===== config.mk =====
export PLATFORM = ihp-sg13g2
export DESIGN_NAME = multi_mode_reg
export DESIGN_NICKNAME = d
export VERILOG_FILES = /design/src/rtl/multi_mode_reg.sv
export SDC_FILE = /design/constraint.sdc
export NUM_CORES = 1
export LEC_CHECK = 0
export ABC_AREA = 1
export BUFFER_PORTS_ARGS = -buffer_cell sg13g2_buf_4
export CAP_MARGIN = 20
export CORE_AREA = 18 18 81 84
export CTS_BUF_LIST = sg13g2_buf_4 sg13g2_buf_8 sg13g2_buf_16
export CTS_CLUSTER_DIAMETER = 50
export DETAILED_ROUTE_END_ITERATION = 16
export DIE_AREA = 0 0 99 102
export GPL_ROUTABILITY_DRIVEN = 0
export MAX_ROUTING_LAYER = Metal4
export PLACE_DENSITY = 0.61
export RECOVER_POWER = 25
export SYNTH_ARGS = -nofsm -noshare
export SYNTH_HDL_FRONTEND = slang
export SYNTH_SLANG_ARGS = --single-unit

===== constraint.sdc =====
create_clock -name clk -period 1.7 [get_ports clk]
set_input_delay 0.34 -clock clk [delete_from_list [all_inputs] [get_ports clk]]
set_output_delay 0.34 -clock clk [all_outputs]
set_load 0.05 [all_outputs]

===== src/rtl/multi_mode_reg.sv =====
// Multi-mode WIDTH-bit register: clear/preset, load, shift, rotate, arithmetic
// shift and increment, with serial out, increment-wrap carry and zero flag.
module multi_mode_reg #(
   parameter int unsigned     WIDTH      = 8,
   parameter logic [WIDTH-1:0] PRESET_VAL = {WIDTH{1'b1}}
) (
   input  logic             clk,
   input  logic             clear,
   input  logic             preset,
   input  logic             en,
   input  logic [2:0]       mode,
   input  logic [WIDTH-1:0] d,
   input  logic             ser_in,
   output logic [WIDTH-1:0] q,
   output logic [WIDTH-1:0] q_not,
   output logic             ser_out,
   output logic             carry,
   output logic             zero
);

   localparam logic [2:0] MODE_HOLD  = 3'b000;
   localparam logic [2:0] MODE_LOAD  = 3'b001;
   localparam logic [2:0] MODE_SHL   = 3'b010;
   localparam logic [2:0] MODE_SHR   = 3'b011;
   localparam logic [2:0] MODE_ROL   = 3'b100;
   localparam logic [2:0] MODE_ROR   = 3'b101;
   localparam logic [2:0] MODE_ASR   = 3'b110;
   localparam logic [2:0] MODE_INC   = 3'b111;

   logic [WIDTH-1:0] q_nxt;
   logic             ser_nxt;
   logic             carry_nxt;

   // Next-state selection; clear is applied in the register process.
   always_comb begin
      q_nxt     = q;
      ser_nxt   = ser_out;
      carry_nxt = 1'b0;
      if (preset) begin
         q_nxt   = PRESET_VAL;
         ser_nxt = 1'b0;
      end else if (en) begin
         case (mode)
            MODE_HOLD: q_nxt = q;
            MODE_LOAD: q_nxt = d;
            MODE_SHL: begin
               q_nxt   = {q[WIDTH-2:0], ser_in};
               ser_nxt = q[WIDTH-1];
            end
            MODE_SHR: begin
               q_nxt   = {ser_in, q[WIDTH-1:1]};
               ser_nxt = q[0];
            end
            MODE_ROL: begin
               q_nxt   = {q[WIDTH-2:0], q[WIDTH-1]};
               ser_nxt = q[WIDTH-1];
            end
            MODE_ROR: begin
               q_nxt   = {q[0], q[WIDTH-1:1]};
               ser_nxt = q[0];
            end
            MODE_ASR: begin
               q_nxt   = {q[WIDTH-1], q[WIDTH-1:1]};
               ser_nxt = q[0];
            end
            MODE_INC: begin
               q_nxt     = q + WIDTH'(1);
               carry_nxt = &q;
            end
            default: q_nxt = q;
         endcase
      end
   end

   always_ff @(posedge clk) begin
      if (clear) begin
         q       <= '0;
         ser_out <= 1'b0;
         carry   <= 1'b0;
      end else begin
         q       <= q_nxt;
         ser_out <= ser_nxt;
         carry   <= carry_nxt;
      end
   end

   assign q_not = ~q;
   assign zero  = (q == '0);

endmodule


Yosys cells after proc, flatten, opt, wreduce, memory -nomap -nowiden
Cells that the tools add are included.
{ "word_totals": {"regBits": 10, "input_bits": 16, "out_inout_bits": 19} }
{ "op_classes": {"bitwise": 3, "reduce_logical": 12, "mux": 4, "n_addsub": 1, "eq_ne": 9} }
{ "ops": {"columns": ["cell", "count"], "rows": [
  ["$pmux W8 S7", 1],
  ["$mux W8", 2],
  ["$eq A3 B3 Y1 const B", 4],
  ["$add A8 B1 Y8 const B", 1],
  ["$logic_not A8 Y1", 1],
  ["$not A8 Y8", 1],
  ["$reduce_and A8 Y1", 1],
  ["$eq A3 B2 Y1 const B", 2],
  ["$ne A2 B2 Y1 const B", 2],
  ["$reduce_and A2 Y1", 2],
  ["$reduce_bool A2 Y1", 2],
  ["$reduce_or A2 Y1", 2],
  ["$reduce_or A4 Y1", 1],
  ["$eq A3 B1 Y1 const B", 1],
  ["$logic_not A3 Y1", 1],
  ["$reduce_and A3 Y1", 1],
  ["$reduce_or A3 Y1", 1],
  ["$not A1 Y1", 2],
  ["$pmux W1 S2", 1]
]} }

Logic depth before layout (Yosys ltp)
Gate-level depths: netlist of run 1.
{ "logic_depth": {"ltp_word": 4, "depth_mapped": 9, "depth_no_buf": 9} }

Worst setup path before layout of run 1
No wires, ideal clock.
{ "synth_timing": {"kind": "register to output", "startpoint": "register q[5]", "endpoint": "output zero", "arrival_ps": 1099, "stages_incl_launch_ff": 4, "path_slack_ps": 261, "t_required_ps": 1360, "path_cell_list": "dfrbpq_1 > inv_1 > nand4_1 > nor2_1"} }
{ "synth_via": {"elab_chain_len": 1} }
{ "synth_lines": {"columns": ["item", "line", "text"], "rows": [
  ["start: declaration", "14", "output logic [WIDTH-1:0] q,"],
  ["start signal: assignment", "81", "q <= q_nxt;"],
  ["$logic_not A8 Y1", "88", "assign zero = (q == '0);"],
  ["end: declaration", "18", "output logic zero"]
]} }
No other way between the ends.

Worst setup path in the final report of run 1
{ "layout_timing": {"startpoint": "register q[7]", "endpoint": "output zero"} }
The elaborated chain is that of the path after synthesis.

==> results of run 1 <==
## critical path: cells and delay by family (launching register included)
family / cells / cell delay (ps)
buffers and inverters: 2 / 280
flip-flops: 1 / 230
AND/OR/NAND/NOR: 2 / 230
## power by group through the flow
stage | logic, µW | clock network, µW | registers, µW
2_1_floorplan | 96.2 | 0 | 381
3_3_place_gp | 207 | 0 | 358
3_5_place_dp | 207 | 0 | 357
4_1_cts | 208 | 124 | 354
5_1_grt | 217 | 135 | 355
6_report | 199 | 119 | 353
## per-stage QoR
stage	total power, µW	std cells	hold slack [ps]	instance area (µm²)
after floorplan	477	142	433	1590
after global placement	565	176	319	2080
after detailed placement	565	176	333	2080
after CTS	686	179	333	2130
after global routing	708	179	331	2080
final	671	179	332	2080
## worst max-delay path by stage
stage	endpoint	start	cells past startpoint	slack, ps
4_1_cts	zero	q[7]$_SDFFE_PP0P_	4	430
2_1_floorplan	zero	q[5]$_SDFFE_PP0P_	3	260
5_1_grt	zero	q[7]$_SDFFE_PP0P_	4	380
6_report	zero	q[7]$_SDFFE_PP0P_	4	450
3_3_place_gp	q[4]$_SDFFE_PP0P_	mode[0]	10	470
3_5_place_dp	q[4]$_SDFFE_PP0P_	mode[0]	10	470
## cell type report
cell class | count | area [µm²] | share of cell area, %
multi-input cells | 102 | 914 | 44.1
inverters | 20 | 112 | 5.42
repair buffers | 34 | 443 | 21.3
tie cells | 10 | 72.6 | 3.50
clock buffers | 3 | 43.5 | 2.10
flip-flops and latches | 10 | 490 | 23.6
## registers in the layout (all words and copies together) (netlist names)
name     cells
q            8
carry        1
ser_out      1
## per-layer routing
layer	part of all wire [%]	wire length (µm)
Metal5	0	0
Metal4	5.3	204
Metal3	44	1720
Metal2	50	1950
## kinds of logic (layout without fill, tap and decap cells)
| kind of cell | after synthesis | count (layout) | share of synthesized area (%) |
|---|---|---|---|
| and+or+nand+nor | 75 | 75 | 43.5 |
| AOI/OAI and AO/OA | 27 | 27 | 16.5 |
| DFF | 10 | 10 | 32.1 |
| buffers and inverters | 20 | 57 | 7.38 |
| other | 1 | 10 | 0.476 |
## cell usage in the layout (no fill, tap or decap), types with 2 or more instances in the layout
| cell type | Yosys | routed |
|---|---|---|
| nor2_2 | 2 | 2 |
| nor2_1 | 11 | 11 |
| nand4_1 | 3 | 3 |
| buf_4 | 0 | 30 |
| nor2b_1 | 6 | 6 |
| dfrbpq_1 | 10 | 10 |
| nor3_1 | 8 | 8 |
| buf_1 | 0 | 7 |
| a21oi_1 | 13 | 13 |
| nand2_2 | 3 | 3 |
| nor3_2 | 4 | 4 |
| o21ai_1 | 12 | 12 |
| tiehi | 1 | 10 |
| nand3_1 | 14 | 14 |
| inv_1 | 18 | 18 |
| nand2_1 | 23 | 23 |
| inv_2 | 2 | 2 |
==> results.sh, run 1 <==
export IMPL_vias=1006
export IMPL_clockBufferDepth=2
export IMPL_outcome="completed"
export IMPL_nets=197
export IMPL_post_route_period_util_pct=73.6
export IMPL_grt_pass1_vias=992
export IMPL_critPathCaptureType="primary output"
export IMPL_fp_row_count=17
export IMPL_grt_busiest_layer="Metal2"
export IMPL_syn_inst=133
export IMPL_drv_fanout=0
export IMPL_hold_buffers=0
export IMPL_coreArea_mm2=0.00401
export IMPL_clk_pin_slew_ps=40
export IMPL_dieArea_mm2=0.0101
export IMPL_p_leak_uw=0.130
export IMPL_wirelength_mm=3.87
export IMPL_use_metal2_pct=14.7
export IMPL_grt_ovfl_total=0
export IMPL_fin_util_pct=51.8
export IMPL_r2r_slack_ps=580
export IMPL_finalSetupTns_ps=0
export IMPL_power_share_switching_pct=29.9
export IMPL_worstHoldEndpoint="ser_out$_SDFFE_PP0P_"
export IMPL_synth_top_area_cell="dfrbpq_1"
export IMPL_grt_use_metal4_pct=0
export IMPL_postCtsSetupBuffers=0
export IMPL_drtAntennaViolNets=0
export IMPL_min_path_type="reg -> reg"
export IMPL_seqPwrFrac_pct=52.6
export IMPL_ff2ff_path_depth=6
export IMPL_cts_repair_resized=0
export IMPL_ir_drop_mv=3.78
export IMPL_post_drt_wl_per_cell_um=21.6
export IMPL_synth_area_leaders="dfrbpq_1 32%, nand2_1 11%, nand3_1 8.3%, a21oi_1 7.7%, o21ai_1 7.1%"
export IMPL_intPower_uw=470
export IMPL_path_cells="inv_1 > nand4_1 > nor2_1 > buf_4"
export IMPL_r2r_end="q[7]$_SDFFE_PP0P_"
export IMPL_area_delta_synth_final_pct=36.2
export IMPL_critPathMaxStageDelay_ps=230
export IMPL_clk_latency_ps=170
export IMPL_hold_start="ser_out$_SDFFE_PP0P_"
export IMPL_cts_root_buf="buf_4"
export IMPL_grt_max_degree=9
export IMPL_taps=0
export IMPL_drive_gt1_share_pct=22.9
export IMPL_die_h_um=102
export IMPL_drt_iter0_markers=44
export IMPL_synth_top_area_share_pct=32.1
export IMPL_slew_limit_headroom_pct=91.0
export IMPL_cts_tree="built"
export IMPL_routed_via_density=5.62
export IMPL_antenna_found_initial=0
export IMPL_setup_viol=0
export IMPL_synth_common_cells="23 x nand2_1, 18 x inv_1, 14 x nand3_1"
export IMPL_reg2reg_from="q[0]$_SDFFE_PP0P_"
export IMPL_syn_area_mm2=0.00152
export IMPL_ys_seq_area_share_pct=32.1
export IMPL_dieWidth_um=99
export IMPL_h_tree_depth=1
export IMPL_final_max_slew_viol_count=0
export IMPL_whs_path_depth=2
export IMPL_pre_cts_ws_ps=469
export IMPL_synth_top_flop_cell="dfrbpq_1"
export IMPL_synth_most_common_cell="nand2_1"
export IMPL_required_ps=1360
export IMPL_avgSynthCellArea_um2=11.5
export IMPL_max_freq_mhz=799
export IMPL_gr_usage_metal3_pct=8.51
export IMPL_io_pins=35
export IMPL_min_period_ps=1250
export IMPL_numCtsBuffers=3
export IMPL_maxCapViolations=0
export IMPL_clkPwrFrac_pct=17.7
export IMPL_worst_slew_pin_slew_ps=225
export IMPL_cp_max_fo=5
export IMPL_start_util_pct=38.0
export IMPL_dp_hpwl_mm=3.17
export IMPL_synth_seq_cells=10
export IMPL_p_per_area_mw_per_mm2=323
export IMPL_worstSetupPathType="reg -> out"
export IMPL_post_route_drc_count=0
export IMPL_skew_ps=1.52
export IMPL_grt_pass1_wl_mm=6.30
export IMPL_rsz0062_at_grt="false"
export IMPL_p_switching_uw=201
export IMPL_start_kind="register"
export IMPL_synth_cell_types=18
export IMPL_p_comb_share_pct=29.7
export IMPL_crit_path_top_delay_cell="dfrbpq_1"
export IMPL_clkSinkCount=10
export IMPL_timing_final_ws_setup_ps=448
export IMPL_drt_pass1_iter_count=4
export IMPL_synth_warnings=1
export IMPL_grtUsageTotal_pct=7.79
export IMPL_numPortBuffers=34
export IMPL_arrival_ps=910
export IMPL_finalHoldViolations=0
export IMPL_num_fill_cells=255
export IMPL_diodes=0
(Power assumes the default switching activity.)
==> run 2, diff against run 1 <==
clock period = 1.2 ns   (was 1.7 ns; I/O delays follow)
==> results.sh, run 2 (same netlist as run 1, synthesis figures left out) <==
export IMPL_taps=0
export IMPL_final_common_cell="buf_4"
export IMPL_required_ps=960
export IMPL_crit_path_top_delay_cell="dfrbpq_1"
export IMPL_clkPwrFrac_pct=17.5
export IMPL_critPathBufInv=2
export IMPL_post_drt_wl_per_cell_um=22.5
export IMPL_whs_path_depth=3
export IMPL_numCtsBuffers=3
export IMPL_finalHoldViolations=0
export IMPL_p_comb_share_pct=31.0
export IMPL_vias=1013
export IMPL_post_route_period_util_pct=92.2
export IMPL_fp_row_count=17
export IMPL_intPower_uw=673
export IMPL_cp_top_family="simple AND/OR/NAND/NOR gates"
export IMPL_cp_max_fo=6
export IMPL_maxCapViolations=0
export IMPL_worst_slew_pin_slew_ps=227
export IMPL_arrival_ps=870
export IMPL_setup_viol=0
export IMPL_critPathMaxStageDelay_ps=190
export IMPL_grt_ovfl_total=0
export IMPL_path_cells="buf_2 > nor2_1 > nand3_1 > nor2_2 > buf_8"
export IMPL_drtAntennaViolNets=0
export IMPL_p_per_area_mw_per_mm2=450
export IMPL_power_share_switching_pct=30.2
export IMPL_wirelength_mm=4.13
export IMPL_clkSinkCount=10
export IMPL_drv_fanout=0
export IMPL_drive_gt1_share_pct=26.6
export IMPL_worstSetupPathType="reg -> out"
export IMPL_post_dp_cell_area_mm2=0.00212
export IMPL_reg2reg_from="q[2]$_SDFFE_PP0P_"
export IMPL_dp_hpwl_mm=3.37
export IMPL_cts_tree="built"
export IMPL_slew_limit_headroom_pct=90.9
export IMPL_start_util_pct=38.0
export IMPL_rsz0062_at_grt="false"
export IMPL_min_path_type="in -> reg"
export IMPL_grt_max_degree=9
export IMPL_area_delta_synth_final_pct=40.6
export IMPL_outcome="completed"
export IMPL_p_switching_uw=291
export IMPL_worstHoldEndpoint="carry$_SDFF_PP0_"
export IMPL_ir_drop_mv=2.54
export IMPL_routed_via_density=5.51
export IMPL_clockBufferDepth=2
export IMPL_regMostFlops="q"
export IMPL_final_max_slew_viol_count=0
export IMPL_numPortBuffers=34
export IMPL_grt_pass1_wl_mm=6.77
export IMPL_max_freq_mhz=904
export IMPL_r2r_end="q[7]$_SDFFE_PP0P_"
export IMPL_final_cell_mix="30 x buf_4, 23 x nand2_1, 14 x inv_1, 14 x nand3_1, 13 x a21oi_1"
export IMPL_grtUsageTotal_pct=8.50
export IMPL_hold_start="en"
export IMPL_p_leak_uw=0.125
export IMPL_drt_iter0_markers=87
export IMPL_critPathCaptureType="primary output"
export IMPL_finish_instance_area_mm2=0.00214
export IMPL_grt_pass1_vias=1065
export IMPL_io_pins=35
export IMPL_start_kind="register"
export IMPL_ff2ff_path_depth=7
export IMPL_cts_root_buf="buf_4"
export IMPL_seqPwrFrac_pct=51.6
export IMPL_die_h_um=102
export IMPL_coreArea_mm2=0.00401
export IMPL_clk_pin_slew_ps=40
export IMPL_hold_buffers=0
export IMPL_min_period_ps=1110
export IMPL_drt_pass1_iter_count=4
export IMPL_largestRegisters="q x8, carry x1, ser_out x1"
export IMPL_h_tree_depth=1
export IMPL_nets=202
export IMPL_dieWidth_um=99
export IMPL_r2r_slack_ps=180
export IMPL_largest_reg_flops=8
export IMPL_diodes=0
export IMPL_skew_ps=0.518
export IMPL_post_route_drc_count=0
export IMPL_finalSetupTns_ps=0
export IMPL_dieArea_mm2=0.0101
export IMPL_clk_latency_ps=170
export IMPL_antenna_found_initial=0
-- run 2: cell count changes in the layout (fill, tap and decap cells not counted) --
cell | before | now
buf_2 | 0 | 2
nor2_2 | 2 | 3
inv_2 | 2 | 6
buf_1 | 7 | 9
nor2_1 | 11 | 10
buf_8 | 0 | 1
inv_1 | 18 | 14
-- run 2: metrics by stage --
step           util, %  hold slack (ps)  setup slack (ps)  total power [µW]  cells
4_1_cts           53.8              245              31.0               980    182
6_report          53.4              247              93.6               964    184
3_5_place_dp      52.8              329              65.7               808    179
5_1_grt           53.4              254              9.24              1020    184
2_1_floorplan        -              333              31.8               679    142
3_3_place_gp      52.8              322              72.7               806    179
-- run 2: worst min-delay path: cells and delay by family --
kind                   cells  cell delay [ps]
buffers and inverters      1               60
AND/OR/NAND/NOR            2               80
-- run 2: how the worst max path moves through the flow --
stage	to	from	cells after the start
final	zero	q[0]$_SDFFE_PP0P_	5
after global routing	zero	q[0]$_SDFFE_PP0P_	5
after CTS	zero	q[0]$_SDFFE_PP0P_	5
after detailed placement	q[4]$_SDFFE_PP0P_	mode[0]	10
after global placement	q[4]$_SDFFE_PP0P_	mode[0]	10
after floorplan	zero	q[2]$_SDFFE_PP0P_	3
-- run 2: timing repair --
item,in CTS,in global routing
endpoints found under the setup margin,0,5
setup buffers,0,2
resized for setup,0,3
-- run 2: per-layer routing --
layer	vias to the layer above	share of wire (%)	track usage (%)	routed length (µm)
Metal4	0	5.8	0	240
Metal2	422	52	16.2	2150
Metal5	-	0	-	0
Metal3	44	42	9.10	1750
Metal1	547	-	-	-
-- run 2: cell type report --
class | instances | area, µm²
tie cells | 10 | 72.6
inverters | 20 | 120
fillers | 256 | 1870
multi-input cells | 102 | 918
flip-flops and latches | 10 | 490
repair buffers | 39 | 499
clock buffers | 3 | 43.5
-- run 2: power by group through the flow --
stage               Sequential (µW)  Clock (µW)  Combinational (µW)
CTS                             498         177                 306
global placement                502           0                 304
finish                          497         168                 298
floorplan                       541           0                 138
detailed placement              503           0                 305
global route                    500         192                 326
==> run 3, diff against run 2 <==
RECOVER_POWER = unset   (was 25)
==> results.sh, run 3 (same netlist as run 1, synthesis figures left out) <==
export IMPL_routed_via_density=5.43
export IMPL_crit_start="q[0]$_SDFFE_PP0P_"
export IMPL_taps=0
export IMPL_cts_root_buf="buf_4"
export IMPL_final_cells=184
export IMPL_finish_instance_area_mm2=0.00219
export IMPL_diodes=0
export IMPL_regMostFlops="q"
export IMPL_vias=999
export IMPL_r2r_slack_ps=170
export IMPL_crit_end="zero"
export IMPL_post_route_drc_count=0
export IMPL_dp_hpwl_mm=3.37
export IMPL_num_fill_cells=252
export IMPL_grtUsageTotal_pct=8.50
export IMPL_critPathCaptureType="primary output"
export IMPL_required_ps=960
export IMPL_start_kind="register"
export IMPL_arrival_ps=870
export IMPL_drtAntennaViolNets=0
export IMPL_finalSetupTns_ps=0
export IMPL_worstSetupPathType="reg -> out"
export IMPL_clkSinkCount=10
export IMPL_final_max_slew_viol_count=0
export IMPL_fp_row_count=17
export IMPL_wirelength_mm=4.14
export IMPL_drive_gt1_share_pct=30.4
export IMPL_r2r_end="q[7]$_SDFFE_PP0P_"
export IMPL_min_period_ps=1110
export IMPL_largestRegisters="q x8, carry x1, ser_out x1"
export IMPL_post_drt_wl_per_cell_um=22.5
export IMPL_drv_fanout=0
export IMPL_clk_latency_ps=170
export IMPL_drt_iter0_markers=76
export IMPL_coreArea_mm2=0.00401
export IMPL_skew_ps=0.0846
export IMPL_final_common_cell="buf_4"
export IMPL_rsz0062_at_grt="false"
export IMPL_max_freq_mhz=900
export IMPL_dieArea_mm2=0.0101
export IMPL_nets=202
export IMPL_setup_viol=0
export IMPL_hold_buffers=0
export IMPL_slew_limit_headroom_pct=92.5
export IMPL_final_cell_mix="37 x buf_4, 23 x nand2_1, 14 x inv_1, 14 x nand3_1, 13 x a21oi_1"
export IMPL_outcome="completed"
export IMPL_cts_tree="built"
export IMPL_reg2reg_from="q[2]$_SDFFE_PP0P_"
export IMPL_maxCapViolations=0
export IMPL_grt_max_degree=9
export IMPL_grt_pass1_wl_mm=6.77
export IMPL_cp_max_fo=6
export IMPL_finalHoldViolations=0
export IMPL_clk_pin_slew_ps=40
export IMPL_min_path_type="in -> reg"
export IMPL_post_route_period_util_pct=92.6
export IMPL_dp_cells=179
export IMPL_drt_pass1_iter_count=4
export IMPL_fin_util_pct=54.7
export IMPL_ir_drop_mv=2.68
export IMPL_h_tree_depth=1
export IMPL_numPortBuffers=34
export IMPL_clockBufferDepth=2
export IMPL_numCtsBuffers=3
export IMPL_ff2ff_path_depth=7
export IMPL_dieWidth_um=99
export IMPL_area_delta_synth_final_pct=43.9
export IMPL_worst_slew_pin_slew_ps=188
export IMPL_grt_pass1_vias=1065
export IMPL_start_util_pct=38.0
export IMPL_io_pins=35
export IMPL_grt_ovfl_total=0
export IMPL_p_per_area_mw_per_mm2=445
export IMPL_largest_reg_flops=8
export IMPL_die_h_um=102
export IMPL_antenna_found_initial=0
export IMPL_post_dp_cell_area_mm2=0.00212
export IMPL_p_leak_uw=0.123
-- run 3: cell count changes in the layout (fill, tap and decap cells not counted) --
cell / previous run / this run
buf_4: 30 / 37
buf_1: 9 / 2
-- run 3: per-layer routing --
layer | vias up | wire, µm | GRT usage (%)
Metal1 | 547 | - | -
Metal2 | 419 | 2240 | 16.2
Metal3 | 33 | 1730 | 9.10
Metal4 | 0 | 175 | 0
Metal5 | - | 0 | -
-- run 3: worst min path at each step --
stage	end	from	cells after the start	slack [ps]
after floorplan	carry$_SDFF_PP0_	en	2	330
after global placement	ser_out$_SDFFE_PP0P_	ser_out$_SDFFE_PP0P_	2	320
after detailed placement	ser_out$_SDFFE_PP0P_	ser_out$_SDFFE_PP0P_	2	330
after CTS	carry$_SDFF_PP0_	en	3	250
after global routing	carry$_SDFF_PP0_	en	3	250
final	carry$_SDFF_PP0_	en	3	250
-- run 3: power breakdown --
part | internal [µW] | switching, µW | total (µW)
clock | 91.8 | 76.8 | 169
sequential | 476 | 21.4 | 498
combinational | 115 | 194 | 309
total | 683 | 293 | 976
-- run 3: area by class of cell --
class | instances | area [µm²] | area share [%]
Clock buffer | 3 | 43.5 | 1.99
Inverter | 20 | 120 | 5.46
Multi-Input combinational cell | 102 | 918 | 41.9
Sequential cell | 10 | 490 | 22.3
Tie cell | 10 | 72.6 | 3.31
Timing Repair Buffer | 39 | 550 | 25.1
-- run 3: what timing repair did --
item                                   CTS  global route
setup buffers                            0             2
endpoints found under the hold margin    0             0
setup endpoints to repair                0             5
resized for setup                        0             3
-- run 3: metrics by stage --
step | worst slack, ps | total power (µW) | hold slack, ps
2_1_floorplan | 31.8 | 679 | 333
3_3_place_gp | 72.7 | 806 | 322
3_5_place_dp | 65.7 | 808 | 329
4_1_cts | 31.0 | 980 | 245
5_1_grt | 6.02 | 1030 | 254
6_report | 88.6 | 976 | 252
-- run 3: critical path, stage by stage (launching register included) --
cell,delay [ps]
dfrbpq_1,190
buf_2,110
nor2_1,90
nand3_1,110
nor2_2,100
buf_8,100
